[src/rtl/sat_rd_pkg.sv]
// sat_rd_pkg: shared types and encodings for the sat_bin result reader
//   var_state_t : decoded vars-states RAM word {value, implied, level}
//   VAL_*       : per-variable assignment encodings
//   RES_*       : solver result encodings
//   rd_state_e  : unload controller states
package sat_rd_pkg;
    localparam int LVL_W = 16;
    typedef struct packed {
        logic [1:0]       value;
        logic             implied;
        logic [LVL_W-1:0] level;
    } var_state_t;
    localparam logic [1:0] VAL_UNASSIGNED = 2'b00;
    localparam logic [1:0] VAL_FALSE      = 2'b01;
    localparam logic [1:0] VAL_TRUE       = 2'b10;
    localparam logic [1:0] RES_NONE  = 2'b00;
    localparam logic [1:0] RES_SAT   = 2'b01;
    localparam logic [1:0] RES_UNSAT = 2'b10;
    typedef enum logic [1:0] {ST_IDLE, ST_READ, ST_DRAIN, ST_FINISH} rd_state_e;
endpackage

[src/rtl/sat_rd_skid_fifo.sv]
// sat_rd_skid_fifo: 2-entry FIFO holding RAM words that the sink has not yet taken
//   clk, rst (async, active-low)
//   push/din : write an entry      pop/dout : remove the head entry
//   count, full, empty : occupancy
module sat_rd_skid_fifo #(
    parameter int WIDTH = 32
) (
    input  logic             clk,
    input  logic             rst,
    input  logic             push,
    input  logic             pop,
    input  logic [WIDTH-1:0] din,
    output logic [WIDTH-1:0] dout,
    output logic [1:0]       count,
    output logic             full,
    output logic             empty
);
    logic [WIDTH-1:0] mem [2];
    logic rd, wr;
    always_ff @(posedge clk) begin
        if (push) mem[wr] <= din;
    end
    always_ff @(posedge clk or negedge rst) begin
        if (!rst) begin
            rd    <= 1'b0;
            wr    <= 1'b0;
            count <= 2'd0;
        end else begin
            if (push) wr <= !wr;
            if (pop) rd <= !rd;
            count <= count + 2'(push) - 2'(pop);
        end
    end
    assign dout  = mem[rd];
    assign full  = count == 2'd2;
    assign empty = count == 2'd0;
endmodule

[src/rtl/sat_bin_result_reader.sv]
// sat_bin_result_reader: unloads the sat_bin vars-states RAM and streams one assignment per variable
//   clk, rst (async, active-low)
//   start_i, nv_all_i, global_sat_i, global_unsat_i : unload request, sampled on start_i
//   apply_ex_o, ram_en_vs_o, ram_addr_vs_o, ram_dout_vs_i : external vars-states read port
//   out_valid_o/out_ready_i + out_var_o, out_value_o, out_implied_o, out_level_o, out_last_o : beat stream
//   busy_o, done_o, result_o : status
//   checksum_o : XOR of delivered RAM words, present only with SAT_RD_CHECKSUM_EN defined
module sat_bin_result_reader
    import sat_rd_pkg::*;
#(
    parameter int WIDTH_VAR             = 12,
    parameter int WIDTH_LVL             = 16,
    parameter int WIDTH_VAR_STATES      = 19,
    parameter int ADDR_WIDTH_VAR_STATES = 9
) (
    input  logic                             clk,
    input  logic                             rst,
    input  logic                             start_i,
    input  logic [WIDTH_VAR-1:0]             nv_all_i,
    input  logic                             global_sat_i,
    input  logic                             global_unsat_i,
    output logic                             apply_ex_o,
    output logic                             ram_en_vs_o,
    output logic [ADDR_WIDTH_VAR_STATES-1:0] ram_addr_vs_o,
    input  logic [WIDTH_VAR_STATES-1:0]      ram_dout_vs_i,
    output logic                             out_valid_o,
    input  logic                             out_ready_i,
    output logic [WIDTH_VAR-1:0]             out_var_o,
    output logic [1:0]                       out_value_o,
    output logic                             out_implied_o,
    output logic [WIDTH_LVL-1:0]             out_level_o,
    output logic                             out_last_o,
`ifdef SAT_RD_CHECKSUM_EN
    output logic [WIDTH_VAR_STATES-1:0]      checksum_o,
`endif
    output logic                             busy_o,
    output logic                             done_o,
    output logic [1:0]                       result_o
);
    localparam int FW = WIDTH_VAR_STATES + WIDTH_VAR + 1;
    localparam logic [WIDTH_VAR-1:0] MAX_N = WIDTH_VAR'((1 << ADDR_WIDTH_VAR_STATES) - 1);
    rd_state_e state, state_nx;
    logic [WIDTH_VAR-1:0] n, addr, pend_var, hvar;
    logic pend, pend_last, hlast;
    logic [FW-1:0] head, fifo_dout;
    logic [WIDTH_VAR_STATES-1:0] word;
    logic [1:0] count;
    logic full, empty, pop, issue, accept, skip, fifo_push;
    assign accept = state == ST_IDLE && start_i;
    assign skip   = global_unsat_i || nv_all_i == '0;
    // When the FIFO is empty the word arriving from the RAM is shown directly,
    // so a beat can leave in the same cycle its read data returns.
    assign head = empty ? {ram_dout_vs_i, pend_var, pend_last} : fifo_dout;
    assign {word, hvar, hlast} = head;
    assign out_valid_o = pend || !empty;
    assign pop   = out_valid_o && out_ready_i;
    assign issue = state == ST_READ && ({1'b0, count} + {2'b0, pend} < 3'd2 || pop);
    // An arriving word is buffered unless it leaves this cycle through the bypass.
    assign fifo_push = pend && !(empty && pop) && !full;
    sat_rd_skid_fifo #(.WIDTH(FW)) u_fifo (
        .clk   (clk),
        .rst   (rst),
        .push  (fifo_push),
        .pop   (pop && !empty),
        .din   ({ram_dout_vs_i, pend_var, pend_last}),
        .dout  (fifo_dout),
        .count (count),
        .full  (full),
        .empty (empty)
    );
    // A skipped unload passes through DRAIN (nothing outstanding) so done_o
    // lands two cycles after start_i.
    always_comb begin
        state_nx = state;
        case (state)
            ST_IDLE:  if (start_i) state_nx = skip ? ST_DRAIN : ST_READ;
            ST_READ:  if (issue && addr == n) state_nx = ST_DRAIN;
            ST_DRAIN: if ((pop && hlast) || (!pend && empty)) state_nx = ST_FINISH;
            default:  state_nx = ST_IDLE;
        endcase
    end
    always_ff @(posedge clk or negedge rst) begin
        if (!rst) begin
            state     <= ST_IDLE;
            n         <= '0;
            addr      <= '0;
            pend      <= 1'b0;
            pend_var  <= '0;
            pend_last <= 1'b0;
            result_o  <= RES_NONE;
        end else begin
            state <= state_nx;
            pend  <= issue;
            if (issue) begin
                pend_var  <= addr;
                pend_last <= addr == n;
                addr      <= addr + 1'b1;
            end
            if (accept) begin
                n        <= nv_all_i > MAX_N ? MAX_N : nv_all_i;
                addr     <= WIDTH_VAR'(1);
                result_o <= global_sat_i ? RES_SAT : global_unsat_i ? RES_UNSAT : RES_NONE;
            end
        end
    end
`ifdef SAT_RD_CHECKSUM_EN
    always_ff @(posedge clk or negedge rst) begin
        if (!rst) checksum_o <= '0;
        else if (accept) checksum_o <= '0;
        else if (pop) checksum_o <= checksum_o ^ word;
    end
`endif
    assign apply_ex_o    = state != ST_IDLE;
    assign busy_o        = state != ST_IDLE;
    assign done_o        = state == ST_FINISH;
    assign ram_en_vs_o   = issue;
    assign ram_addr_vs_o = addr[ADDR_WIDTH_VAR_STATES-1:0];
    assign out_var_o     = out_valid_o ? hvar : '0;
    assign out_value_o   = out_valid_o ? word[WIDTH_LVL+2:WIDTH_LVL+1] : VAL_UNASSIGNED;
    assign out_implied_o = out_valid_o && word[WIDTH_LVL];
    assign out_level_o   = out_valid_o ? word[WIDTH_LVL-1:0] : '0;
    assign out_last_o    = out_valid_o && hlast;
endmodule

[config.mk]
export PLATFORM = ihp-sg13g2
export DESIGN_NAME = sat_bin_result_reader
export DESIGN_NICKNAME = d
export VERILOG_FILES = /design/src/rtl/sat_rd_pkg.sv /design/src/rtl/sat_rd_skid_fifo.sv /design/src/rtl/sat_bin_result_reader.sv
export SDC_FILE = /design/constraint.sdc
export NUM_CORES = 1
export LEC_CHECK = 0
export BUFFER_PORTS_ARGS = -buffer_cell sg13g2_buf_2
export CAP_MARGIN = 10
export CORE_ASPECT_RATIO = 0.8
export CORE_MARGIN = 18
export CORE_UTILIZATION = 54
export CTS_CLUSTER_SIZE = 6
export DETAILED_ROUTE_END_ITERATION = 12
export GPL_ROUTABILITY_DRIVEN = 1
export GPL_TIMING_DRIVEN = 0
export PLACE_DENSITY = 0.77
export SLEW_MARGIN = 5
export SYNTH_ARGS = -nofsm -noshare
export SYNTH_HDL_FRONTEND = slang
export SYNTH_SLANG_ARGS = --single-unit
[constraint.sdc]
create_clock -name clk -period 1.4 [get_ports clk]
set_clock_uncertainty 0.15 [all_clocks]
set_input_delay 0.28 -clock clk [delete_from_list [all_inputs] [get_ports clk]]
set_output_delay 0.28 -clock clk [all_outputs]
set_load 0.005 [all_outputs]
==> flow_metrics.env, run 1 <==
export IMPL_yosys_area_top_type="dfrbpq_1"
export IMPL_slowest_delay_ps=200
export IMPL_place_congestion=0.5381
export IMPL_io_pins=85
export IMPL_setup_viol=59
export IMPL_drv_fanout=1
export IMPL_cts_tree="done"
export IMPL_utilization=0.7753
export IMPL_crit_type="reg2out"
export IMPL_rrSetupSlack_ps=-210
export IMPL_die_y_um=155.7
export IMPL_clock_latency_ps=300
export IMPL_crit_fanout=8
export IMPL_grt_pass1_vias=4680
export IMPL_critPathArrivalTime_ps=1350
export IMPL_worstMarginPinSlew_ps=385.3
export IMPL_clock_sinks=107
export IMPL_htree_levels=4
export IMPL_cts_buffers=17
export IMPL_first_iter_violations=374
export IMPL_worstPathCellList="buf_16, nor2_2, buf_8, buf_16, buf_8, buf_16, buf_16, nand3_1, o21ai_1, buf_2"
export IMPL_route_detailed_drc=0
export IMPL_seq_area_frac_synth=0.5419
export IMPL_hold_path_end="n[0]"
export IMPL_synthTopCellsByArea="dfrbpq_1 (54%), mux2_1 (14%), o21ai_1 (3.8%), nand3_1 (3.5%), a21oi_1 (3.2%)"
export IMPL_diodes=0
export IMPL_finalNonFillerCells=753
export IMPL_power_density_nw_per_um2=1075
export IMPL_vias=4914
export IMPL_finalWorstSetupSlack_ps=-380.1
export IMPL_dp_cells=678
export IMPL_antenna_found_initial=0
export IMPL_rsz0062_at_grt="yes"
export IMPL_wl_metal2_mm=13.42
export IMPL_via_per_inst=6.526
export IMPL_rows=31
export IMPL_ys_flop_type="dfrbpq_1"
export IMPL_postSynthAreaPerCell_um2=19.54
export IMPL_clock_path_buffers=2
export IMPL_placed_cell_area_um2=11150
export IMPL_clkTransAtPathRegs_ps=30
export IMPL_antenna_left=0
export IMPL_cpMostUsedCell="buf_16"
export IMPL_core_area_um2=17490
export IMPL_max_cap_violations=0
export IMPL_hold_start="nv_all_i[0]"
export IMPL_p_leak_nw=395.6
export IMPL_syn2layout_area_growth_pct=40.22
export IMPL_highest_layer="Metal5"
export IMPL_dr_pass1_iters=5
export IMPL_fin_crit_ps=1780
export IMPL_cpMaxStageDelayCell="dfrbpq_2"
export IMPL_io_buffers=83
export IMPL_start_kind="flip-flop"
export IMPL_min_path_cells=3
export IMPL_status="finished with violations"
export IMPL_min_delay_path_class="in2reg"
export IMPL_dp_hpwl_mm=14.17
export IMPL_dieArea_um2=28900
export IMPL_grt_max_degree=17
export IMPL_nets=787
export IMPL_rr_worst_depth=11
export IMPL_violations="max-fanout violations, negative setup slack"
export IMPL_hold_violations=0
export IMPL_wl_metal4_mm=1.692
export IMPL_ys_warn_count=1
export IMPL_yosysMostFrequentCell="dfrbpq_1"
export IMPL_dr_wl_metal3_mm=9.861
export IMPL_netlist_area_leader_share=0.5419
export IMPL_ys_ff_latch=107
export IMPL_grt_total_usage=0.1041
export IMPL_r2r_start="u_fifo.count[0]"
export IMPL_slew_headroom=0.8463
export IMPL_initial_core_util=0.5530
export IMPL_grt_ovfl_total=0
export IMPL_taps=0
export IMPL_ys_top_cells_by_count="dfrbpq_1 (107), mux2_1 (77), o21ai_1 (41)"
export IMPL_fin_area_um2=13560
export IMPL_wl_per_cell_um=33.22
export IMPL_worstPathRequired_ps=970
export IMPL_die_w_um=185.6
export IMPL_crit_path_end_kind="primary output"
export IMPL_finalCritPeriodShare=1.271
export IMPL_grt_pass1_wl_mm=33.93
export IMPL_drive_gt1_frac=0.2537
export IMPL_drv_slew=0
export IMPL_synth_cell_type_count=29
export IMPL_synth_cells=495
export IMPL_peakVddDrop_uv=11820
export IMPL_drt_total_wl_mm=25.02
export IMPL_regToRegEndpoint="addr[7]"
export IMPL_clock_fmax_mhz=561.8
export IMPL_syn_cell_area_um2=9673
export IMPL_cts_root_buf="buf_8"
[worst max-delay path: cells and delay by family (launching register included)]
family / cells / cell delay (ps)
buffers and inverters: 7 / 590
flip-flops: 1 / 200
AND/OR/NAND/NOR: 2 / 170
AO/OA/AOI/OAI: 1 / 90
[kinds of logic (layout without fill, tap and decap cells)]
kind of cell / count (synthesis) / in the layout / share of synthesized area
AOI/OAI and AO/OA: 88 / 88 / 0.08569
xor gates and xnor gates: 22 / 22 / 0.03302
buffers and inverters: 68 / 263 / 0.07072
DFF: 107 / 107 / 0.5419
muxes: 77 / 77 / 0.1444
other: 1 / 64 / 0.0007504
and+or+nand+nor: 132 / 132 / 0.1234
[timing repair]
| action | CTS | global route |
|---|---|---|
| endpoints found under the setup margin | 118 | 111 |
| endpoints found under the hold margin | 8 | 0 |
| setup buffers | 32 | 25 |
| pin swaps | 27 | 23 |
| hold buffers | 8 | 0 |
| resized for setup | 117 | 41 |
[power by group]
group / switching, W / total [W] / internal [W]
sequential: 0.000442 / 0.00591 / 0.00546
combinational: 0.00240 / 0.00603 / 0.00363
clock: 0.000923 / 0.00265 / 0.00172
total: 0.00377 / 0.0146 / 0.0108
[sequential cells by signal, indices dropped and copies added, names as in the netlist]
register / flops
u_fifo.wr: 1
u_fifo.mem: 64
pend: 1
result_o: 2
addr: 12
u_fifo.count: 2
pend_var: 12
pend_last: 1
u_fifo.rd: 1
n: 9
state: 2
[per-layer routing]
metal,vias to the layer above,global-route usage
Metal1,2240,-
Metal2,2413,0.2762
Metal3,256,0.1516
Metal4,5,0.002805
Metal5,-,0
[worst max path at each step]
stage	slack, ps	endpoint	from	depth (start not counted)
after global routing	-450	out_level_o[10]	u_fifo.count[0]	10
final	-380	out_level_o[10]	u_fifo.count[0]	10
after global placement	-60	out_var_o[8]	u_fifo.count[0]	6
after floorplan	150	u_fifo.mem[0][0]	out_ready_i	6
after detailed placement	-680	ram_en_vs_o	u_fifo.count[0]	11
after CTS	-300	ram_en_vs_o	u_fifo.count[0]	10
[layout by cell type, fill, tap and decap left out, drive strengths merged, types with 4 or more instances in the layout]
master,n
a22oi,9
dfrbpq,107
xor2,16
inv,26
buf,229
nor4,9
nand2,10
xnor2,6
nor2,22
o21ai,41
dlygate4sd3,8
nand2b,6
a21oi,34
a21o,4
nor2b,33
mux2,77
tiehi,64
nand4,6
nand3,37
and2,4
[cell type report]
type | instances | area [um2]
tie | 64 | 464.5
clock inverter | 5 | 27.22
multi-input combinational | 319 | 3787
sequential | 107 | 5247
timing repair buffer | 176 | 2377
buffer | 44 | 783.8
clock buffer | 17 | 749.3
fill | 604 | 3930
inverter | 21 | 127.0
[per-stage QoR]
| stage | power [W] | TNS, ps | worst slack [ps] | hold WS, ps |
|---|---|---|---|---|
| 3_5_place_dp | 0.009588 | -43070 | -676.2 | 136.6 |
| 6_report | 0.01459 | -11430 | -380.1 | 23.10 |
| 2_1_floorplan | 0.008185 | 0 | 147.9 | 119.7 |
| 5_1_grt | 0.01509 | -16450 | -453.0 | -6.118 |
| 3_3_place_gp | 0.009257 | -411.9 | -60.76 | 121.8 |
| 4_1_cts | 0.01381 | -9353 | -296.3 | 3.203 |
Note: power is estimated with default switching activity, not from simulation.
==> run 2: changes to the inputs <==
--- a/config.mk
+++ b/config.mk
@@ -18,4 +18,5 @@
 export SLEW_MARGIN = 5
 export SYNTH_ARGS = -nofsm -noshare
 export SYNTH_HDL_FRONTEND = slang
+export SYNTH_HIERARCHICAL = 1
 export SYNTH_SLANG_ARGS = --single-unit
==> flow_metrics.env, run 2 <==
export IMPL_crit_path_end_kind="primary output"
export IMPL_grt_pass1_wl_mm=30.72
export IMPL_io_pins=85
export IMPL_drive_gt1_frac=0.2478
export IMPL_cts_tree="done"
export IMPL_grt_ovfl_total=0
export IMPL_synth_xor_area_share=0.02451
export IMPL_setup_viol=111
export IMPL_netlist_area_leader_share=0.5531
export IMPL_violations="max-fanout violations, negative setup slack"
export IMPL_antenna_found_initial=0
export IMPL_synth_cells=444
export IMPL_total_power_w=0.01256
export IMPL_place_congestion=0.5113
export IMPL_cts_root_buf="buf_8"
export IMPL_fill_cells=651
export IMPL_power_frac_clock=0.207
export IMPL_die_y_um=154.5
export IMPL_initial_core_util=0.5471
export IMPL_synth_cell_type_count=33
export IMPL_ys_warn_count=4
export IMPL_synth_comb_area_leader="multiplexers"
export IMPL_min_path_cells=3
export IMPL_yosys_area_top_type="dfrbpq_1"
export IMPL_reg_largest_list="u_fifo/mem: 64 flops, addr: 12 flops, pend_var: 12 flops"
export IMPL_hold_violations=0
export IMPL_layout_common_cells="mux2_1 (106), dfrbpq_1 (104), buf_2 (89)"
export IMPL_slew_headroom=0.8924
export IMPL_ys_ff_latch=107
export IMPL_postSynthAreaPerCell_um2=21.35
export IMPL_core_area_um2=17320
export IMPL_finalWorstSetupSlack_ps=-344.4
export IMPL_ys_flop_type="dfrbpq_1"
export IMPL_layout_commonest_cell="mux2_1"
export IMPL_utilization=0.7561
export IMPL_first_iter_violations=238
export IMPL_clock_fmax_mhz=573.3
export IMPL_top_register="u_fifo/mem"
export IMPL_syn_cell_area_um2=9478
export IMPL_dr_pass1_iters=4
export IMPL_rsz0062_at_grt="yes"
export IMPL_synth_compound_area_frac=0.06818
export IMPL_diodes=0
export IMPL_grt_pass1_vias=4283
export IMPL_fin_area_um2=13100
export IMPL_io_buffers=84
export IMPL_peakVddDrop_uv=8918
export IMPL_cpMaxStageDelayCell="dfrbpq_2"
export IMPL_start_kind="flip-flop"
export IMPL_drt_total_wl_mm=20.19
export IMPL_synth_simple_gate_area_share=0.06395
export IMPL_wl_per_cell_um=29.09
export IMPL_synthMuxAreaShare=0.2072
export IMPL_grt_max_degree=17
export IMPL_drv_slew=0
export IMPL_clkTransAtPathRegs_ps=30
export IMPL_p_seq_frac=0.455
export IMPL_via_per_inst=5.945
export IMPL_min_delay_path_class="in2reg"
export IMPL_clock_sinks=107
export IMPL_status="finished with violations"
export IMPL_power_frac_comb=0.337
export IMPL_clock_latency_ps=300
export IMPL_rows=31
export IMPL_syn2layout_area_growth_pct=38.19
export IMPL_ys_top_cells_by_count="dfrbpq_1 (107), mux2_1 (106), inv_1 (54)"
export IMPL_antenna_left=0
export IMPL_die_w_um=184.1
export IMPL_p_sw_w=0.002863
export IMPL_seq_area_frac_synth=0.5531
export IMPL_worstPathCellList="nor2_2, nor2b_2, a22oi_1, buf_1, nand3_1, inv_4, buf_8, buf_16, buf_8"
export IMPL_largest_reg_flops=64
export IMPL_slowest_delay_ps=210
export IMPL_clock_path_buffers=2
export IMPL_htree_levels=4
export IMPL_cpMostUsedCell="buf_8"
export IMPL_synthTopCellsByArea="dfrbpq_1 (55%), mux2_1 (20%), a22oi_1 (4.9%), inv_1 (3.1%), xor2_1 (2.0%)"
export IMPL_power_density_nw_per_um2=958.6
export IMPL_max_cap_violations=0
export IMPL_p_leak_nw=400.4
export IMPL_worstPathRequired_ps=970
export IMPL_fin_crit_ps=1744
export IMPL_p_int_w=0.009693
export IMPL_crit_fanout=5
export IMPL_grt_total_usage=0.09602
export IMPL_route_detailed_drc=0
export IMPL_placed_cell_area_um2=10890
export IMPL_critPathArrivalTime_ps=1310
export IMPL_dieArea_um2=28450
export IMPL_cts_buffers=17
export IMPL_taps=0
export IMPL_nets=728
export IMPL_finalCritPeriodShare=1.246
export IMPL_dp_hpwl_mm=13.38
export IMPL_drv_fanout=1
export IMPL_crit_type="reg2out"
export IMPL_yosysMostFrequentCell="dfrbpq_1"
export IMPL_worstMarginPinSlew_ps=269.8
export IMPL_p_sw_frac=0.2280
export IMPL_rr_worst_depth=13
export IMPL_vias=4126
export IMPL_holdWs_ps=8.534
[run 2: cells by family after synthesis]
kind of cell / after synthesis
other cells: 1
buf+inv: 88
flops: 107
compound gates: 62
simple gates: 62
xor+xnor: 16
mux: 108
[run 2: final cells by class]
cell class                 instances  area, um2  area share
sequential                       107       5247      0.4006
multi-input combinational        248       3480      0.2657
timing repair buffer             168       2159      0.1648
clock buffer                      17      749.3     0.05721
buffer                            30      660.4     0.05042
tie                               64      464.5     0.03546
inverter                          55      310.3     0.02369
clock inverter                     5      27.22    0.002078
[run 2: worst max-delay path: cells and delay by family, from the launching register on]
family | cells | cell delay, ps
buffers and inverters | 5 | 380
AND/OR/NAND/NOR | 3 | 310
flip-flops | 1 | 210
AO/OA/AOI/OAI | 1 | 120
[run 2: routing by layer]
layer	routed length (um)	GRT usage	share of wire
Metal2	11300	0.2593	0.56
Metal3	8071	0.1387	0.40
Metal4	800	0	0.040
Metal5	19	0	0.00094
[run 2: path summary, 6_finish.rpt]
kind / from / endpoint / slack [ps]
hold reg to reg: n[7] / n[7] / 160
hold / removal: nv_all_i[3] / n[3] / 9
max in group asynchronous: rst / pend_var[0] / 470
setup / recovery: u_fifo/count[0] / ram_en_vs_o / -340
setup reg to reg: u_fifo/count[0] / addr[6] / -250
min in group asynchronous: rst / u_fifo/wr / 30
[run 2: what timing repair did]
item	in CTS	in global routing
endpoints found under the hold margin	2	0
setup endpoints to repair	118	126
setup buffers	52	19
gates resized for setup	106	21
pin swaps	21	12
hold buffers	2	0
[run 2: power by group through the flow]
stage / registers (W) / logic, W / clock network [W]
final: 0.00572 / 0.00424 / 0.00260
after detailed placement: 0.00572 / 0.00295 / 0
after CTS: 0.00569 / 0.00401 / 0.00262
after floorplan: 0.00558 / 0.00201 / 0
after global routing: 0.00579 / 0.00454 / 0.00275
after global placement: 0.00566 / 0.00278 / 0
[run 2: through the flow]
| stage | setup slack [ps] | cells | setup TNS [ps] |
|---|---|---|---|
| finish | -344.4 | 694 | -13060 |
| global route | -454.5 | 694 | -22990 |
| CTS | -250.5 | 686 | -8598 |
| detailed placement | -374.2 | 617 | -25940 |
| global placement | -197.2 | 591 | -4991 |
| floorplan | 83.57 | 507 | 0 |
==> run 3: changes to the inputs <==
--- a/config.mk
+++ b/config.mk
@@ -5,16 +5,15 @@
 export SDC_FILE = /design/constraint.sdc
 export NUM_CORES = 1
 export LEC_CHECK = 0
-export BUFFER_PORTS_ARGS = -buffer_cell sg13g2_buf_2
 export CAP_MARGIN = 10
 export CORE_ASPECT_RATIO = 0.8
 export CORE_MARGIN = 18
 export CORE_UTILIZATION = 54
 export CTS_CLUSTER_SIZE = 6
 export DETAILED_ROUTE_END_ITERATION = 12
+export DONT_BUFFER_PORTS = 1
 export GPL_ROUTABILITY_DRIVEN = 1
-export GPL_TIMING_DRIVEN = 0
-export PLACE_DENSITY = 0.77
+export PLACE_DENSITY = 0.72
 export SLEW_MARGIN = 5
 export SYNTH_ARGS = -nofsm -noshare
 export SYNTH_HDL_FRONTEND = slang
==> flow_metrics.env, run 3 (synthesis gave the netlist of run 2 again) <==
export IMPL_status="finished with violations"
export IMPL_violations="max-fanout violations, negative setup slack"
export IMPL_dr_wl_metal3_mm=7.116
export IMPL_p_int_w=0.008889
export IMPL_initial_core_util=0.5471
export IMPL_clock_sinks=107
export IMPL_crit_path_end_kind="primary output"
export IMPL_clock_fmax_mhz=654.6
export IMPL_slew_headroom=0.8465
export IMPL_rr_worst_depth=10
export IMPL_worstPathCellList="a21o_1, a22oi_1, nand3_1, inv_4, buf_16"
export IMPL_dp_cells=521
export IMPL_reg_largest_list="u_fifo/mem: 64 flops, addr: 12 flops, pend_var: 12 flops"
export IMPL_drt_total_wl_mm=16.74
export IMPL_finalWorstSetupSlack_ps=-127.6
export IMPL_clock_path_buffers=2
export IMPL_drv_slew=0
export IMPL_clkTransAtPathRegs_ps=30
export IMPL_largest_reg_flops=64
export IMPL_grt_pass1_wl_mm=26.36
export IMPL_clock_latency_ps=300
export IMPL_critPathArrivalTime_ps=1100
export IMPL_rrSetupSlack_ps=-50
export IMPL_taps=0
export IMPL_cts_root_buf="buf_8"
export IMPL_p_seq_frac=0.501
export IMPL_power_density_nw_per_um2=955.8
export IMPL_power_frac_comb=0.272
export IMPL_drive_gt1_frac=0.1265
export IMPL_r2r_start="pend"
export IMPL_cts_tree="done"
export IMPL_p_sw_w=0.002437
export IMPL_layout_common_cells="mux2_1 (106), dfrbpq_1 (104), tiehi (64)"
export IMPL_fin_area_um2=11850
export IMPL_utilization=0.6840
export IMPL_io_buffers=0
export IMPL_min_path_cells=2
export IMPL_regToRegEndpoint="addr[9]"
export IMPL_wl_per_cell_um=28.23
export IMPL_syn2layout_area_growth_pct=25.02
export IMPL_dieArea_um2=28450
export IMPL_p_leak_nw=451.1
export IMPL_grt_total_usage=0.08125
export IMPL_core_area_um2=17320
export IMPL_wl_metal2_mm=9.285
export IMPL_p_sw_frac=0.2152
export IMPL_post_place_ws_ps=-17.49
export IMPL_finalNonFillerCells=593
export IMPL_start_kind="flip-flop"
export IMPL_die_y_um=154.5
export IMPL_cpMaxStageDelayCell="dfrbpq_1"
export IMPL_layout_commonest_cell="mux2_1"
export IMPL_crit_family="compound AO/OA/AOI/OAI gates"
export IMPL_grt_pass1_vias=3809
export IMPL_rows=31
export IMPL_grt_ovfl_total=0
export IMPL_max_cap_violations=0
export IMPL_power_frac_clock=0.227
export IMPL_grt_max_degree=44
export IMPL_hold_path_end="n[7]"
export IMPL_diodes=0
export IMPL_dp_hpwl_mm=11.71
export IMPL_dr_pass1_iters=4
export IMPL_placed_cell_area_um2=9976
export IMPL_path_buf_inv=2
export IMPL_fin_crit_ps=1528
export IMPL_setup_viol=42
export IMPL_worstPathRequired_ps=970
export IMPL_rsz0062_at_grt="yes"
export IMPL_route_detailed_drc=0
export IMPL_via_per_inst=5.958
export IMPL_min_delay_path_class="in2reg"
export IMPL_drv_fanout=2
export IMPL_crit_fanout=8
export IMPL_worstMarginPinSlew_ps=384.8
export IMPL_slowest_delay_ps=210
export IMPL_antenna_found_initial=0
export IMPL_vias=3533
export IMPL_cts_buffers=17
export IMPL_peakVddDrop_uv=7208
export IMPL_die_w_um=184.1
export IMPL_hold_violations=0
export IMPL_io_pins=85
export IMPL_wl_metal4_um=339
export IMPL_top_register="u_fifo/mem"
export IMPL_total_power_w=0.01133
export IMPL_nets=627
export IMPL_finalCritPeriodShare=1.091
export IMPL_antenna_left=0
export IMPL_crit_type="reg2out"
export IMPL_hold_start="nv_all_i[7]"
export IMPL_first_iter_violations=182
export IMPL_place_congestion=0.5149
export IMPL_htree_levels=4
-- run 3: cell types whose count changed in the layout (fill, tap and decap cells not counted), moves of 7 or more --
| cell | change |
|---|---|
| buf_2 | -81 |
| buf_1 | -32 |
| dlygate4sd3_1 | +29 |
| buf_16 | -14 |
| buf_8 | -7 |
| inv_2 | +7 |
-- run 3: cell type report --
class	instances	area (um2)
fillers	732	5474
flip-flops and latches	107	5247
multi-input cells	248	3460
repair buffers	97	1584
clock buffers	17	749.3
tie cells	64	464.5
inverters	55	317.5
clock inverters	5	27.22
-- run 3: how the worst max path moves through the flow --
stage	startpoint	endpoint	cells after the start	slack (ps)
after floorplan	u_fifo/count[1]	u_fifo/mem[0][0]	7	80
after global placement	u_fifo/count[0]	addr[7]	9	70
after detailed placement	u_fifo/count[0]	addr[7]	9	-20
after CTS	u_fifo/count[1]	out_var_o[3]	7	-140
after global routing	u_fifo/count[0]	ram_en_vs_o	6	-230
final	pend	ram_en_vs_o	5	-130
-- run 3: power by group through the flow --
stage	Sequential, W	Combinational, W	Clock, W
global route	0.00576	0.00335	0.00274
finish	0.00567	0.00308	0.00257
detailed placement	0.00570	0.00250	0
global placement	0.00567	0.00244	0
CTS	0.00568	0.00288	0.00262
floorplan	0.00558	0.00201	0
-- run 3: worst register-to-register path: cells and delay by family, from the launching register on --
family	cells	stage delay (ps)
compound gates	3	290
flops	1	210
simple gates	3	370
buf+inv	4	300
-- run 3: what timing repair did --
action,CTS,global route
setup endpoints to repair,34,54
hold buffers,31,1
setup buffers,12,11
endpoints found under the hold margin,94,43
pin swaps,10,8
resized for setup,31,22
-- run 3: metrics by stage --
step | hold slack (ps) | TNS [ps]
2_1_floorplan | 119.7 | 0
3_3_place_gp | 133.5 | 0
3_5_place_dp | 143.1 | -17.49
4_1_cts | -64.77 | -3570
5_1_grt | 9.872 | -7896
6_report | 16.46 | -3240
-- run 3: layer usage --
layer	GRT usage	vias to the layer above	part of all wire
Metal1	-	1857	-
Metal2	0.2081	1629	0.55
Metal3	0.1261	47	0.43
Metal4	0	0	0.020
Metal5	0	-	0
